$ cat src/rtl/bus_arbiter_ctrl.sv
// Round-robin fetch/data arbiter driving a four-phase memory/IO bus cycle (IDLE, SETUP, STROBE, HOLD).
// Define INT_ACK_EN to add the interrupt-acknowledge vector-read cycle.
module bus_arbiter_ctrl (
  input  logic       clk,
  input  logic       reset,
  input  logic       fetch_req,
  input  logic [9:0] fetch_addr,
  input  logic       data_req,
  input  logic       data_we,
  input  logic       data_io,
  input  logic [9:0] data_addr,
  input  logic       interrupt,
  output logic       fetch_gnt,
  output logic       data_gnt,
  output logic       done,
  output logic       busy,
  output logic [9:0] bus_addr,
  output logic       CS_,
  output logic       RD_,
  output logic       WR_,
  output logic       IO_CS_,
  output logic       IO_RD_,
  output logic       IO_WR_,
  output logic       cpu_drive,
  output logic       int_ack,
  output logic       vec_valid
);

  localparam logic [9:0] INT_VEC_ADDR = 10'h3FF;

  typedef enum logic [1:0] {IDLE, SETUP, STROBE, HOLD} state_t;

  state_t state;
  logic   cyc_we;
  logic   cyc_io;
  logic   int_cyc;
  logic   last_data;
  logic   int_pend;
  logic   idle;
  logic   fetch_win;

  // Grants are Mealy outputs so they land in the IDLE cycle that samples the request.
  always_comb begin
    idle      = (state == IDLE) && !reset;
    fetch_win = fetch_req && (!data_req || last_data);
    fetch_gnt = idle && !int_pend && fetch_win;
    data_gnt  = idle && !int_pend && data_req && !fetch_win;
  end

`ifdef INT_ACK_EN
  logic int_s_p0;
  logic int_s_p1;
  logic int_s_p2;

  // Two-flop synchronizer plus edge register; a new edge wins over the clear in HOLD entry.
  always_ff @(posedge clk or posedge reset) begin
    if (reset) begin
      int_s_p0 <= 1'b0;
      int_s_p1 <= 1'b0;
      int_s_p2 <= 1'b0;
      int_pend <= 1'b0;
    end else begin
      int_s_p0 <= interrupt;
      int_s_p1 <= int_s_p0;
      int_s_p2 <= int_s_p1;
      if (int_s_p1 && !int_s_p2)
        int_pend <= 1'b1;
      else if (state == STROBE && int_cyc)
        int_pend <= 1'b0;
    end
  end
`else
  logic unused_interrupt;
  assign unused_interrupt = interrupt;
  assign int_pend         = 1'b0;
  assign int_ack          = 1'b0;
  assign vec_valid        = 1'b0;
`endif

  always_ff @(posedge clk or posedge reset) begin
    if (reset) begin
      state     <= IDLE;
      bus_addr  <= '0;
      cyc_we    <= 1'b0;
      cyc_io    <= 1'b0;
      int_cyc   <= 1'b0;
      last_data <= 1'b1;
      CS_       <= 1'b1;
      RD_       <= 1'b1;
      WR_       <= 1'b1;
      IO_CS_    <= 1'b1;
      IO_RD_    <= 1'b1;
      IO_WR_    <= 1'b1;
      cpu_drive <= 1'b0;
      done      <= 1'b0;
      busy      <= 1'b0;
`ifdef INT_ACK_EN
      int_ack   <= 1'b0;
      vec_valid <= 1'b0;
`endif
    end else begin
      case (state)
        IDLE: begin
          if (int_pend || fetch_gnt || data_gnt) begin
            state <= SETUP;
            busy  <= 1'b1;
            if (int_pend) begin
              bus_addr <= INT_VEC_ADDR;
              cyc_we   <= 1'b0;
              cyc_io   <= 1'b1;
              int_cyc  <= 1'b1;
              IO_CS_   <= 1'b0;
            end else if (fetch_gnt) begin
              bus_addr  <= fetch_addr;
              cyc_we    <= 1'b0;
              cyc_io    <= 1'b0;
              last_data <= 1'b0;
              CS_       <= 1'b0;
            end else begin
              bus_addr  <= data_addr;
              cyc_we    <= data_we;
              cyc_io    <= data_io;
              last_data <= 1'b1;
              cpu_drive <= data_we;
              CS_       <= data_io;
              IO_CS_    <= !data_io;
            end
          end
        end
        SETUP: begin
          state <= STROBE;
          if (cyc_io) begin
            IO_RD_ <= cyc_we;
            IO_WR_ <= !cyc_we;
          end else begin
            RD_ <= cyc_we;
            WR_ <= !cyc_we;
          end
`ifdef INT_ACK_EN
          int_ack <= int_cyc;
`endif
        end
        STROBE: begin
          state  <= HOLD;
          RD_    <= 1'b1;
          WR_    <= 1'b1;
          IO_RD_ <= 1'b1;
          IO_WR_ <= 1'b1;
          done   <= !int_cyc;
`ifdef INT_ACK_EN
          int_ack   <= 1'b0;
          vec_valid <= int_cyc;
`endif
        end
        HOLD: begin
          state     <= IDLE;
          CS_       <= 1'b1;
          IO_CS_    <= 1'b1;
          cpu_drive <= 1'b0;
          done      <= 1'b0;
          busy      <= 1'b0;
          int_cyc   <= 1'b0;
`ifdef INT_ACK_EN
          vec_valid <= 1'b0;
`endif
        end
        default: state <= IDLE;
      endcase
    end
  end

endmodule

$ cat config.mk
export PLATFORM = ihp-sg13g2
export DESIGN_NAME = bus_arbiter_ctrl
export DESIGN_NICKNAME = d
export VERILOG_FILES = /design/src/rtl/bus_arbiter_ctrl.sv
export SDC_FILE = /design/constraint.sdc
export NUM_CORES = 1
export LEC_CHECK = 0
export BUFFER_PORTS_ARGS = -buffer_cell sg13g2_buf_1
export CORE_MARGIN = 22
export CORE_UTILIZATION = 44
export CTS_CLUSTER_DIAMETER = 80
export CTS_CLUSTER_SIZE = 8
export DETAILED_ROUTE_END_ITERATION = 10
export GPL_TIMING_DRIVEN = 0
export HOLD_SLACK_MARGIN = 0.15
export MAX_ROUTING_LAYER = Metal4
export PLACE_DENSITY_LB_ADDON = 0.05
export SETUP_SLACK_MARGIN = 0.3
export SLEW_MARGIN = 30
export SYNTH_ARGS = -nofsm -noshare
export SYNTH_HDL_FRONTEND = slang
export SYNTH_SLANG_ARGS = --single-unit
$ cat constraint.sdc
create_clock -name clk -period 1.12 [get_ports clk]
set_clock_uncertainty 0.2 [all_clocks]
set_input_delay 0.224 -clock clk [delete_from_list [all_inputs] [get_ports clk]]
set_output_delay 0.224 -clock clk [all_outputs]
set_load 0.05 [all_outputs]
# Word level (Yosys, flattened, before mapping)
# Cells that the tools add are included.
# word_totals
latch_bits,0
input_bits,27
out_inout_bits,23
rom_bits,0
mem_bits_rw,0
mem_count,0
regBits,24
# op_classes
add_sub_neg,0
mux,25
mul,0
n_bitwise,0
n_eq_ne,7
div_mod_pow,0
shifts,0
n_reduce_logical,21
magnitude_cmp,0
# ops
operator,n
case mux 1 bit (2 select lines),9
two-way mux 1 bit,13
two-way mux 10 bit,1
case mux 2 bit (4 select lines),1
AND reduction 2 bit,4
"!= test 2 bit, second input constant",3
nonzero test 2 bit,3
logical AND 1 bit,5
zero test 1 bit,5
"equality test 2 bit, second input constant",2
AND reduction 3 bit,1
"equality test 2 x 1 -> 1 bit, second input constant",1
zero test 2 bit,1
logical OR 1 bit,2
two-way mux 2 bit,1
"!= test 2 x 1 -> 1 bit, second input constant",1

# Depth between registers and ports, before layout
# Gate-level depths: netlist (run 1).
# depth
depth_word,8
depth_mapped,7

# Least setup slack after synthesis (run 1)
# Ideal clock, no wire load.
# synth_path
kind,reg-to-reg
startpoint,register state[1]
endpoint,register IO_CS_
path_stages_with_launch,6
path_slack_ns,-0.031
path_buffers,1
t_required_ns,0.790
arrival_ns,0.821
cell_sequence,dfrbpq_1 > buf_8 > nor3_2 > and3_2 > nand2b_1 > o21ai_1
# synth_via
elab_chain_cells,7
elab_cells_between_ends,12
cone_classes,3 x eq/ne; 1 x mux; 8 x reduce/logical
# synth_rtl
item,line_no,text
start: declaration,33,state_t state;
start signal: assignment,82,state <= IDLE;
start signal: assignment,105,state <= SETUP;
start signal: assignment,131,state <= STROBE;
zero test 2 bit,44,idle = (state == IDLE) && !reset;
logical AND 1 bit,44,
logical AND 1 bit (2 in series),47,data_gnt = idle && !int_pend && data_req && !fetch_win;
net data_gnt,14,"output logic data_gnt,"
logical OR 1 bit,104,if (int_pend || fetch_gnt || data_gnt) begin
!= test 2 x 1 -> 1 bit (no line),--,
AND reduction 3 bit (no line),--,
end signal: assignment,126,IO_CS_ <= !data_io;
end: declaration,21,"output logic IO_CS_,"
# The timed path passes the listed nets, and every way through them passes these cells.
# A chain may end at the register's enable or synchronous reset.

# Worst setup path after layout (run 1)
# layout_path
startpoint,register state[1]
endpoint,output port fetch_gnt
# layout_via
elab_chain_cells,3
# layout_rtl
item,line_no,text
zero test 2 bit,44,
logical AND 1 bit,44,
logical AND 1 bit,46,fetch_gnt = idle && !int_pend && fetch_win;
end: declaration,13,"output logic fetch_gnt,"
# No other way between the ends.

==> results of run 1 <==
==> registers in the layout, indices dropped and copies added (netlist names) <==
| signal | flops |
|---|---|
| bus_addr | 10 |
| state | 2 |
| CS_ | 1 |
| IO_CS_ | 1 |
| IO_RD_ | 1 |
| IO_WR_ | 1 |
| RD_ | 1 |
| WR_ | 1 |
| busy | 1 |
| cpu_drive | 1 |
| cyc_io | 1 |
| cyc_we | 1 |
| done | 1 |
| last_data | 1 |
==> metal layers <==
layer   vias to the layer above  track usage, %  wire length (um)
Metal5                        -               -                 0
Metal2                      501            15.2              2980
Metal1                      633               -                 -
Metal3                       20            8.75              2150
Metal4                        0               0                73
==> metrics by stage <==
stage          std cells  hold slack (ps)  instance area (sq um)  setup slack, ps
2_1_floorplan        130             67.6                   2210            -4.27
3_3_place_gp         176             82.2                   2540             -289
3_5_place_dp         185             87.7                   2610             -415
4_1_cts              215            -29.6                   3400             -297
5_1_grt              226            -41.1                   3540             -358
6_report             226            -26.4                   3540             -258
==> where the power goes <==
group / switching, W / internal, W
Combinational: 0.00109 / 0.00113
Sequential: 0.000194 / 0.00172
Clock: 0.000181 / 0.000119
Total: 0.00147 / 0.00297
==> repair_timing <==
item	in CTS	in global routing
resized for setup	113	9
endpoints found under the hold margin	21	17
setup endpoints to repair	60	45
setup buffers	22	11
pin swaps	21	3
==> cell usage after synthesis, types with 2 or more instances <==
cell      count
nor2_1        2
nand3_1       3
a22oi_1      14
inv_1        22
o21ai_1       6
buf_2         2
buf_4         2
nand2b_1      2
a21oi_1       6
buf_1         2
buf_8         2
a21oi_2       9
nand2_1      25
dfrbpq_1     24
==> kinds of logic (layout without fill, tap and decap cells) <==
family          Yosys count  after routing  share of synthesized area, %
compound gates           36             36                          18.9
simple gates             35             35                          13.1
buf+inv                  31            127                          11.0
flops                    24             24                          55.1
other cells               1              2                         0.340
xor+xnor                  1              1                         0.680
mux                       1              1                         0.850
==> path summary, 6_finish.rpt <==
path / start / endpoint / slack, ps
max in group asynchronous: reset / IO_CS_ / 300
min in group asynchronous: reset / state[1] / 230
setup / recovery: state[1] / fetch_gnt / -260
hold reg to reg: busy / busy / 120
setup reg to reg: state[1] / bus_addr[9] / -230
hold / removal: data_addr[3] / bus_addr[3] / -30
==> worst register-to-register path, stage delays in order, from the launching register on <==
cell and delay, ps:
dfrbpq_2 200, buf_8 70, nor3_2 100, nand3_1 140, buf_1 100, buf_1 60
buf_1 70, buf_2 80, buf_8 80, buf_16 80, nand2_2 30, a22oi_1 50
==> layout make-up <==
| class | instances | share of cell area, % |
|---|---|---|
| Buffer | 8 | 4.52 |
| Clock buffer | 8 | 1.90 |
| Inverter | 23 | 4.05 |
| Multi-Input combinational cell | 73 | 22.1 |
| Sequential cell | 24 | 34.2 |
| Tie cell | 2 | 0.410 |
| Timing Repair Buffer | 88 | 32.9 |
==> metrics.cfg, run 1 <==
[layout]
layout-drive-gt1-share_pct = 42.5
final_common_cell = buf_1
nFillCells = 210
syn2layout_area_growth_pct = 65.6
final_cell_mix = buf_1, buf_8, dfrbpq_2, inv_1, a22oi_1
multi_input_area_sq_um = 780
antenna_cells = 0
fin_nets = 252
fin_util_pct = 75.2
seqCellArea_sq_um = 1210

[outcome]
status = finished with violations
violations = hold timing, setup timing

[grt]
antenna_found_initial = 0
grt_pass1_wl_um = 7960
overflow = 0
grt_usage_pct = 8.08
grt_pass1_vias = 1198
grt_max_degree = 9

[timing]
fmax_ghz = 0.726
setup_ws_ps = -258
slew_headroom_pct = 93.1
drv_slew = 0
hold_viol = 12
tightest_slew_ps = 174
hold-worst-slack_ps = -26.4
rsz0062_at_grt = true
min_period_ps = 1380
fanout_violations = 0
finalSetupTns_ps = -2790
finalSetupViolCount = 18
period_share_pct = 123

[setup_path]
critPathMostFrequentCell = buf_16
ff2ff_path_depth = 11
crit_cells = 6
cp-end-kind = primary output
path_max_fanout = 3
cp_cell_sequence = buf_8, nor3_2, nand3_1, inv_2, buf_16, buf_16
crit_type = register to primary output
critPathRequiredTime_ps = 700
slowest_delay_ps = 200
slowest_stage = dfrbpq_2
crit_arrival_ps = 950
cp-start-kind = register
cpLargestDelayFamily = buffers and inverters
cp.buffers_inverters = 4

[floorplanning]
start_util_pct = 45.4
num_rows = 18
tap-cell-count = 0
pin_count = 50
die_w_um = 114
core_area_sq_um = 4700
die_area_sq_um = 12900
die_h_um = 114

[clock_tree]
htree_levels = 2
path_clk_slew_ps = 80
cts_tree = built
cts-root-buf = buf_2
cts.sinks = 24
clkLatencyLatePin_ps = 200
cts_buffers = 5
cts_buffer_depth = 2

[detailed_routing]
first_pass_iters = 4
routed_wl_um = 5200
vias_per_cell = 5.11
vias = 1154
postRouteAntennaNets = 0
drc_errors = 0
wl_per_cell_um = 23.0
drt_iter0_markers = 62

[synthesis]
netlist_instances = 129
synth_top_area_share_pct = 55.1
synth.distinct_cells = 22
synth_seq_cells = 24
ys_warn_count = 1
yosysSeqAreaShare_pct = 55.1
synthFlopType = dfrbpq_1
synth_top_area_cell = dfrbpq_1
netlist_area_sq_um = 2140
synth.area.top_cells = dfrbpq_1, nand2_1, a22oi_1, a21oi_2, inv_1
postSynthAreaPerCell_sq_um = 16.6

[place]
portBuffers = 46
hpwl_um = 3820
finalWeightedCongestion = 0.669

[pwr]
ir_drop_v = 0.00997
cellPowerDensity_nw_per_um2 = 1260
cellLeakagePower_nw = 108
design_power_total_w = 0.00444

[hold_path]
holdCritPathClass = input pin to register
min_delay_path_depth = 3

[job]
drv_cap = 0

Note: power is estimated with default switching activity, not from simulation.
==> run 2, diff against run 1 <==
GPL_TIMING_DRIVEN = not set   (was 0)
SKIP_LAST_GASP = 1   (was not set)
==> run 2 against run 1 <==
The flow still finishes with violations (hold timing, setup timing). Worst hold slack better by 7.1 ps. Clock power about the same. Wire length fell by 1.7%. Highest routed layer unchanged.
==> metrics.cfg, run 2 (synthesis gave the netlist of run 1 again) <==
[grt]
antenna_found_initial = 0  ; unchanged
grt_pass1_vias = 1211  ; was 1,198
grt_pass1_wl_um = 7490  ; was 7960 um
overflow = 0  ; unchanged
grt_usage_pct = 7.62  ; was 8.08%
grt_max_degree = 9  ; unchanged

[setup_path]
slowest_delay_ps = 220  ; was 200 ps
crit_type = register to primary output  ; unchanged
r2r_start = state[1]  ; unchanged
crit_arrival_ps = 870  ; was 950 ps
crit_path_start = state[1]  ; unchanged
cp.buffers_inverters = 2  ; was 4
cp_cell_sequence = nor3_2, buf_2, and3_2, buf_8  ; was buf_8, nor3_2, nand3_1, inv_2, buf_16, buf_16
critPathRequiredTime_ps = 700  ; about the same
slowest_stage = dfrbpq_2  ; unchanged
cpLargestDelayFamily = simple AND/OR/NAND/NOR gates  ; was buffers and inverters
path_max_fanout = 3  ; unchanged
cp-start-kind = register  ; unchanged
cp-end-kind = primary output  ; unchanged

[layout]
layout-drive-gt1-share_pct = 47.1  ; was 42.5%
largest_registers = bus_addr (10), state (2)  ; unchanged
syn2layout_area_growth_pct = 69.8  ; was 65.6%
fin_cells = 227  ; was 226
final_common_cell = buf_1  ; unchanged
top_register = bus_addr  ; unchanged
fin_nets = 253  ; was 252
largest_register_ffs = 10  ; unchanged
final_cell_mix = buf_1, buf_8, dfrbpq_2, a21oi_2, a22oi_1  ; was buf_1, buf_8, dfrbpq_2, inv_1, a22oi_1
antenna_cells = 0  ; unchanged

[hold_path]
holdCritPathClass = input pin to register  ; unchanged
hold_path.startpoint = data_addr[8]  ; was data_addr[3]

[floorplanning]
num_rows = 18  ; unchanged
die_w_um = 114  ; unchanged
start_util_pct = 45.4  ; unchanged
tap-cell-count = 0  ; unchanged
pin_count = 50  ; unchanged
core_area_sq_um = 4700  ; unchanged
die_area_sq_um = 12900  ; unchanged
die_h_um = 114  ; unchanged

[pwr]
cellLeakagePower_nw = 106  ; was 108 nW
design_power_total_w = 0.00449  ; was 0.00444 W
cellPowerDensity_nw_per_um2 = 1240  ; was 1260 nW/um^2
ir_drop_v = 0.0120  ; was 0.00997 V

[place]
portBuffers = 46  ; unchanged
hpwl_um = 3690  ; was 3820 um
finalWeightedCongestion = 0.664  ; was 0.669
dp_cells = 197  ; was 185

[clock_tree]
cts-root-buf = buf_2  ; unchanged
cts_buffers = 5  ; unchanged
cts_tree = built  ; unchanged
cts.sinks = 24  ; unchanged
cts_buffer_depth = 2  ; unchanged
path_clk_slew_ps = 80  ; about the same
clkLatencyLatePin_ps = 200  ; about the same
htree_levels = 2  ; unchanged

[timing]
min_period_ps = 1300  ; was 1380 ps
setup_ws_ps = -178  ; was -258 ps
period_share_pct = 116  ; was 123%
fanout_violations = 0  ; unchanged
hold_viol = 10  ; was 12
finalSetupViolCount = 17  ; was 18
finalSetupTns_ps = -1960  ; was -2790 ps
fmax_ghz = 0.771  ; was 0.726 GHz
slew_headroom_pct = 94.8  ; was 93.1%
hold-worst-slack_ps = -19.2  ; was -26.4 ps
rsz0062_at_grt = true  ; unchanged
tightest_slew_ps = 129  ; was 174 ps
drv_slew = 0  ; unchanged

[job]
drv_cap = 0  ; unchanged

[detailed_routing]
first_pass_iters = 4  ; unchanged
vias_per_cell = 4.96  ; was 5.11
drt_iter0_markers = 33  ; was 62
routed_wl_um = 5120  ; was 5200 um
drc_errors = 0  ; unchanged
vias = 1127  ; was 1,154
wl_per_cell_um = 22.5  ; was 23.0 um
postRouteAntennaNets = 0  ; unchanged

[outcome]
status = finished with violations  ; unchanged
violations = hold timing, setup timing  ; unchanged

run 2: cell count changes in the layout (fill, tap and decap cells not counted), moves of 3 or more:
cell	previous run	this run
buf_1	61	53
buf_2	9	12
buf_8	24	35
dfrbpq_1	6	9
dfrbpq_2	18	15
buf_16	5	2
run 2: worst min-delay path: stages:
cell and delay, ps:
buf_1 60, nand2_2 30, a22oi_1 40
run 2: per-layer routing:
layer   up-vias  track usage [%]  routed length (um)
Metal1      635                -                   -
Metal2      478             14.1                2980
Metal3       14             8.47                2060
Metal4        0                0                  75
Metal5        -                -                   0
run 2: metrics by stage:
step	setup slack [ps]	area [sq um]	util (%)
final	-178	3630	77.1
after CTS	-171	3340	71.0
after detailed placement	-115	2750	58.5
after floorplan	-4.27	2210	-
after global routing	-247	3630	77.1
after global placement	-85.3	2750	58.5
run 2: repair_timing:
action,CTS,global route
gates cloned,0,0
pin swaps,5,15
hold endpoints to repair,17,17
endpoints found under the setup margin,45,45
setup buffers,17,5
gates resized for setup,88,39
run 2: cell type report:
class | instances | area (sq um)
Clock buffer | 8 | 67.1
Fill cell | 205 | 1080
Inverter | 23 | 161
Multi-Input combinational cell | 73 | 795
Sequential cell | 24 | 1200
Tie cell | 2 | 14.5
Timing Repair Buffer | 97 | 1390
run 2: final timing paths:
kind,endpoint,slack [ps],cells after the start
max,data_gnt,-180,4
min,bus_addr[8],-20,3
max reg2reg,bus_addr[1],-160,9
min reg2reg,bus_addr[9],130,2
max in group asynchronous,cyc_we,380,4
min in group asynchronous,state[1],180,3
run 2: power breakdown:
group / total, W / internal, W / switching (W)
logic: 0.00228 / 0.00116 / 0.00112
registers: 0.00191 / 0.00171 / 0.000193
clock network: 0.000303 / 0.000119 / 0.000183
total: 0.00449 / 0.00300 / 0.00149
==> run 3, diff against run 2 <==
--- a/config.mk
+++ b/config.mk
@@ -15,4 +15,5 @@
 export MAX_ROUTING_LAYER = Metal4
 export PLACE_DENSITY_LB_ADDON = 0.05
+export REMOVE_ABC_BUFFERS = 1
 export SETUP_SLACK_MARGIN = 0.3
 export SKIP_LAST_GASP = 1
==> constraint.sdc (replaced) <==
create_clock -name clk -period 1.12 [get_ports clk]
set_clock_uncertainty 0.2 [all_clocks]
set_input_delay 0.112 -clock clk [delete_from_list [all_inputs] [get_ports clk]]
set_output_delay 0.112 -clock clk [all_outputs]
set_load 0.05 [all_outputs]
==> run 3 against run 2 <==
The flow still finishes with violations (hold timing, setup timing). Worst hold slack worse by 54 ps. Cell count is 3.5% higher. Total power is 0.14% higher. Wire length is 8.9% higher. Critical path depth is 4 higher. Sequential power hardly changed. Clock-buffer cell count is 3 lower. Combinational power hardly changed. Sequential cell count stayed put. Fmax is 5.9% higher. Critical path type is now register to register. Critical endpoint is now bus_addr[7].
==> metrics.cfg, run 3 (synthesis gave the netlist of run 1 again) <==
[outcome]
status = finished with violations  ; unchanged
violations = hold timing, setup timing  ; unchanged

[grt]
grt_usage_pct = 8.44  ; was 7.62%
grt_max_degree = 9  ; unchanged
overflow = 0  ; unchanged
grt_pass1_wl_um = 8370  ; was 7490 um
grt_pass1_vias = 1257  ; was 1,211
antenna_found_initial = 0  ; unchanged

[place]
portBuffers = 46  ; unchanged
finalWeightedCongestion = 0.679  ; was 0.664
hpwl_um = 3570  ; was 3690 um
pre_cts_ws_ps = -103  ; was -115 ps
dp_cells = 185  ; was 197
placed_cell_area_sq_um = 2590  ; was 2750 sq um

[layout]
seqCellArea_sq_um = 1210  ; was 1200 sq um
fin_cells = 235  ; was 227
nFillCells = 177  ; was 205
layout-drive-gt1-share_pct = 41.3  ; was 47.1%
fin_util_pct = 80.8  ; was 77.1%
final_common_cell = buf_1  ; unchanged
fin_area_sq_um = 3800  ; was 3630 sq um
multi_input_area_sq_um = 771  ; was 795 sq um
syn2layout_area_growth_pct = 78.0  ; was 69.8%
largest_register_ffs = 10  ; unchanged
antenna_cells = 0  ; unchanged
final_cell_mix = buf_1, buf_8, dlygate4sd3_1, dfrbpq_2, nand2_1  ; was buf_1, buf_8, dfrbpq_2, a21oi_2, a22oi_1
largest_registers = bus_addr (10), state (2)  ; unchanged
top_register = bus_addr  ; unchanged
fin_nets = 264  ; was 253

[floorplanning]
tap-cell-count = 0  ; unchanged
pin_count = 50  ; unchanged
num_rows = 18  ; unchanged
die_area_sq_um = 12900  ; unchanged
die_h_um = 114  ; unchanged
die_w_um = 114  ; unchanged
core_area_sq_um = 4700  ; unchanged
start_util_pct = 45.4  ; unchanged

[detailed_routing]
drt_iter0_markers = 52  ; was 33
metal2_length_um = 3460  ; was 2980 um
drc_errors = 0  ; unchanged
wl_per_cell_um = 23.7  ; was 22.5 um
vias_per_cell = 5.11  ; was 4.96
postRouteAntennaNets = 0  ; unchanged
wl_metal4_um = 33  ; was 75 um
metal3_length_um = 2080  ; was 2060 um
first_pass_iters = 4  ; unchanged
routed_wl_um = 5570  ; was 5120 um
vias = 1202  ; was 1,127

[timing]
hold_viol = 1  ; was 10
drv_slew = 0  ; unchanged
finalSetupViolCount = 18  ; was 17
rsz0062_at_grt = true  ; unchanged
period_share_pct = 109  ; was 116%
min_period_ps = 1230  ; was 1300 ps
fanout_violations = 0  ; unchanged
hold-worst-slack_ps = -72.8  ; was -19.2 ps
finalSetupTns_ps = -1090  ; was -1960 ps
fmax_ghz = 0.816  ; was 0.771 GHz
setup_ws_ps = -105  ; was -178 ps
tightest_slew_ps = 204  ; was 129 ps
slew_headroom_pct = 91.9  ; was 94.8%

[setup_path]
ff2ff_path_depth = 8  ; was 9
cp_cell_sequence = nor3_2, buf_1, buf_2, o21ai_1, buf_2, buf_8, a21oi_2, a22oi_1  ; was nor3_2, buf_2, and3_2, buf_8
cp-start-kind = register  ; unchanged
crit_type = register to register  ; was register to primary output
critPathMostFrequentCell = buf_2
cp-end-kind = register  ; was primary output
slowest_stage = dfrbpq_2  ; unchanged
crit_arrival_ps = 1110  ; was 870 ps
path_max_fanout = 8  ; was 3
critPathRequiredTime_ps = 1010  ; was 700 ps
slowest_delay_ps = 210  ; was 220 ps

[pwr]
cellPowerDensity_nw_per_um2 = 1180  ; was 1240 nW/um^2
ir_drop_v = 0.0173  ; was 0.0120 V
cellLeakagePower_nw = 103  ; was 106 nW

[clock_tree]
cts_buffers = 5  ; unchanged
htree_levels = 2  ; unchanged
cts-root-buf = buf_2  ; unchanged
cts.sinks = 24  ; unchanged
clkLatencyLatePin_ps = 200  ; about the same
path_clk_slew_ps = 70  ; was 80 ps
holdBufCountCts = 22
cts_buffer_depth = 2  ; unchanged
cts_tree = built  ; unchanged

[hold_path]
min_delay_path_depth = 3  ; unchanged
holdCritPathClass = input pin to register  ; unchanged

[job]
drv_cap = 0  ; unchanged

## run 3: cell count changes in the layout (fill, tap and decap cells not counted), moves of 2 or more
| cell | before | now |
|---|---|---|
| buf_1 | 53 | 45 |
| dfrbpq_2 | 15 | 18 |
| buf_2 | 12 | 10 |
| dlygate4sd3_1 | 0 | 22 |
| dfrbpq_1 | 9 | 6 |
| nand2_2 | 12 | 8 |
| buf_8 | 35 | 32 |
| nand2_1 | 13 | 17 |
## run 3: metal layers
metal	GRT usage, %	vias to the layer above	part of all wire, %
Metal1	-	653	-
Metal2	17.3	540	62
Metal3	8.07	9	37
Metal4	0.115	0	0.59
Metal5	-	-	0
## run 3: through the flow
step / total power, W / hold slack [ps]
2_1_floorplan: 0.00277 / -9.11
3_3_place_gp: 0.00315 / 67.4
3_5_place_dp: 0.00319 / 83.4
4_1_cts: 0.00419 / -68.2
5_1_grt: 0.00470 / -71.6
6_report: 0.00450 / -72.8
## run 3: worst paths after layout
check | from | end | slack (ps)
worst max-delay path | state[1] | bus_addr[7] | -110
worst min-delay path | fetch_req | last_data | -70
worst max register to register | state[1] | bus_addr[7] | -110
worst min register to register | last_data | last_data | 120
max in group asynchronous | reset | IO_CS_ | 420
min in group asynchronous | reset | state[0] | 100
## run 3: worst max-delay path, delay by kind of cell, from the launching register on
family                 cells  cell delay, ps
and+or+nand+nor            1             120
AOI/OAI and AO/OA          3             190
DFF                        1             210
buffers and inverters      4             400
## run 3: where the power goes
| group | internal (W) | total (W) | switching (W) |
|---|---|---|---|
| Combinational | 0.00119 | 0.00231 | 0.00112 |
| Clock | 0.0000897 | 0.000267 | 0.000177 |
| Sequential | 0.00173 | 0.00192 | 0.000192 |
| Total | 0.00300 | 0.00450 | 0.00149 |
## run 3: timing repair
action,4_1_cts,5_1_grt
setup buffers,15,8
endpoints found under the hold margin,22,11
pin swaps,3,14
gates resized for setup,87,40
cloned,0,0
setup endpoints to repair,45,45
## run 3: layout make-up
| class | instances | area share (%) |
|---|---|---|
| Sequential cell | 24 | 31.8 |
| Tie cell | 2 | 0.382 |
| Inverter | 23 | 4.10 |
| Clock buffer | 5 | 1.19 |
| Timing Repair Buffer | 108 | 42.2 |
| Multi-Input combinational cell | 73 | 20.3 |
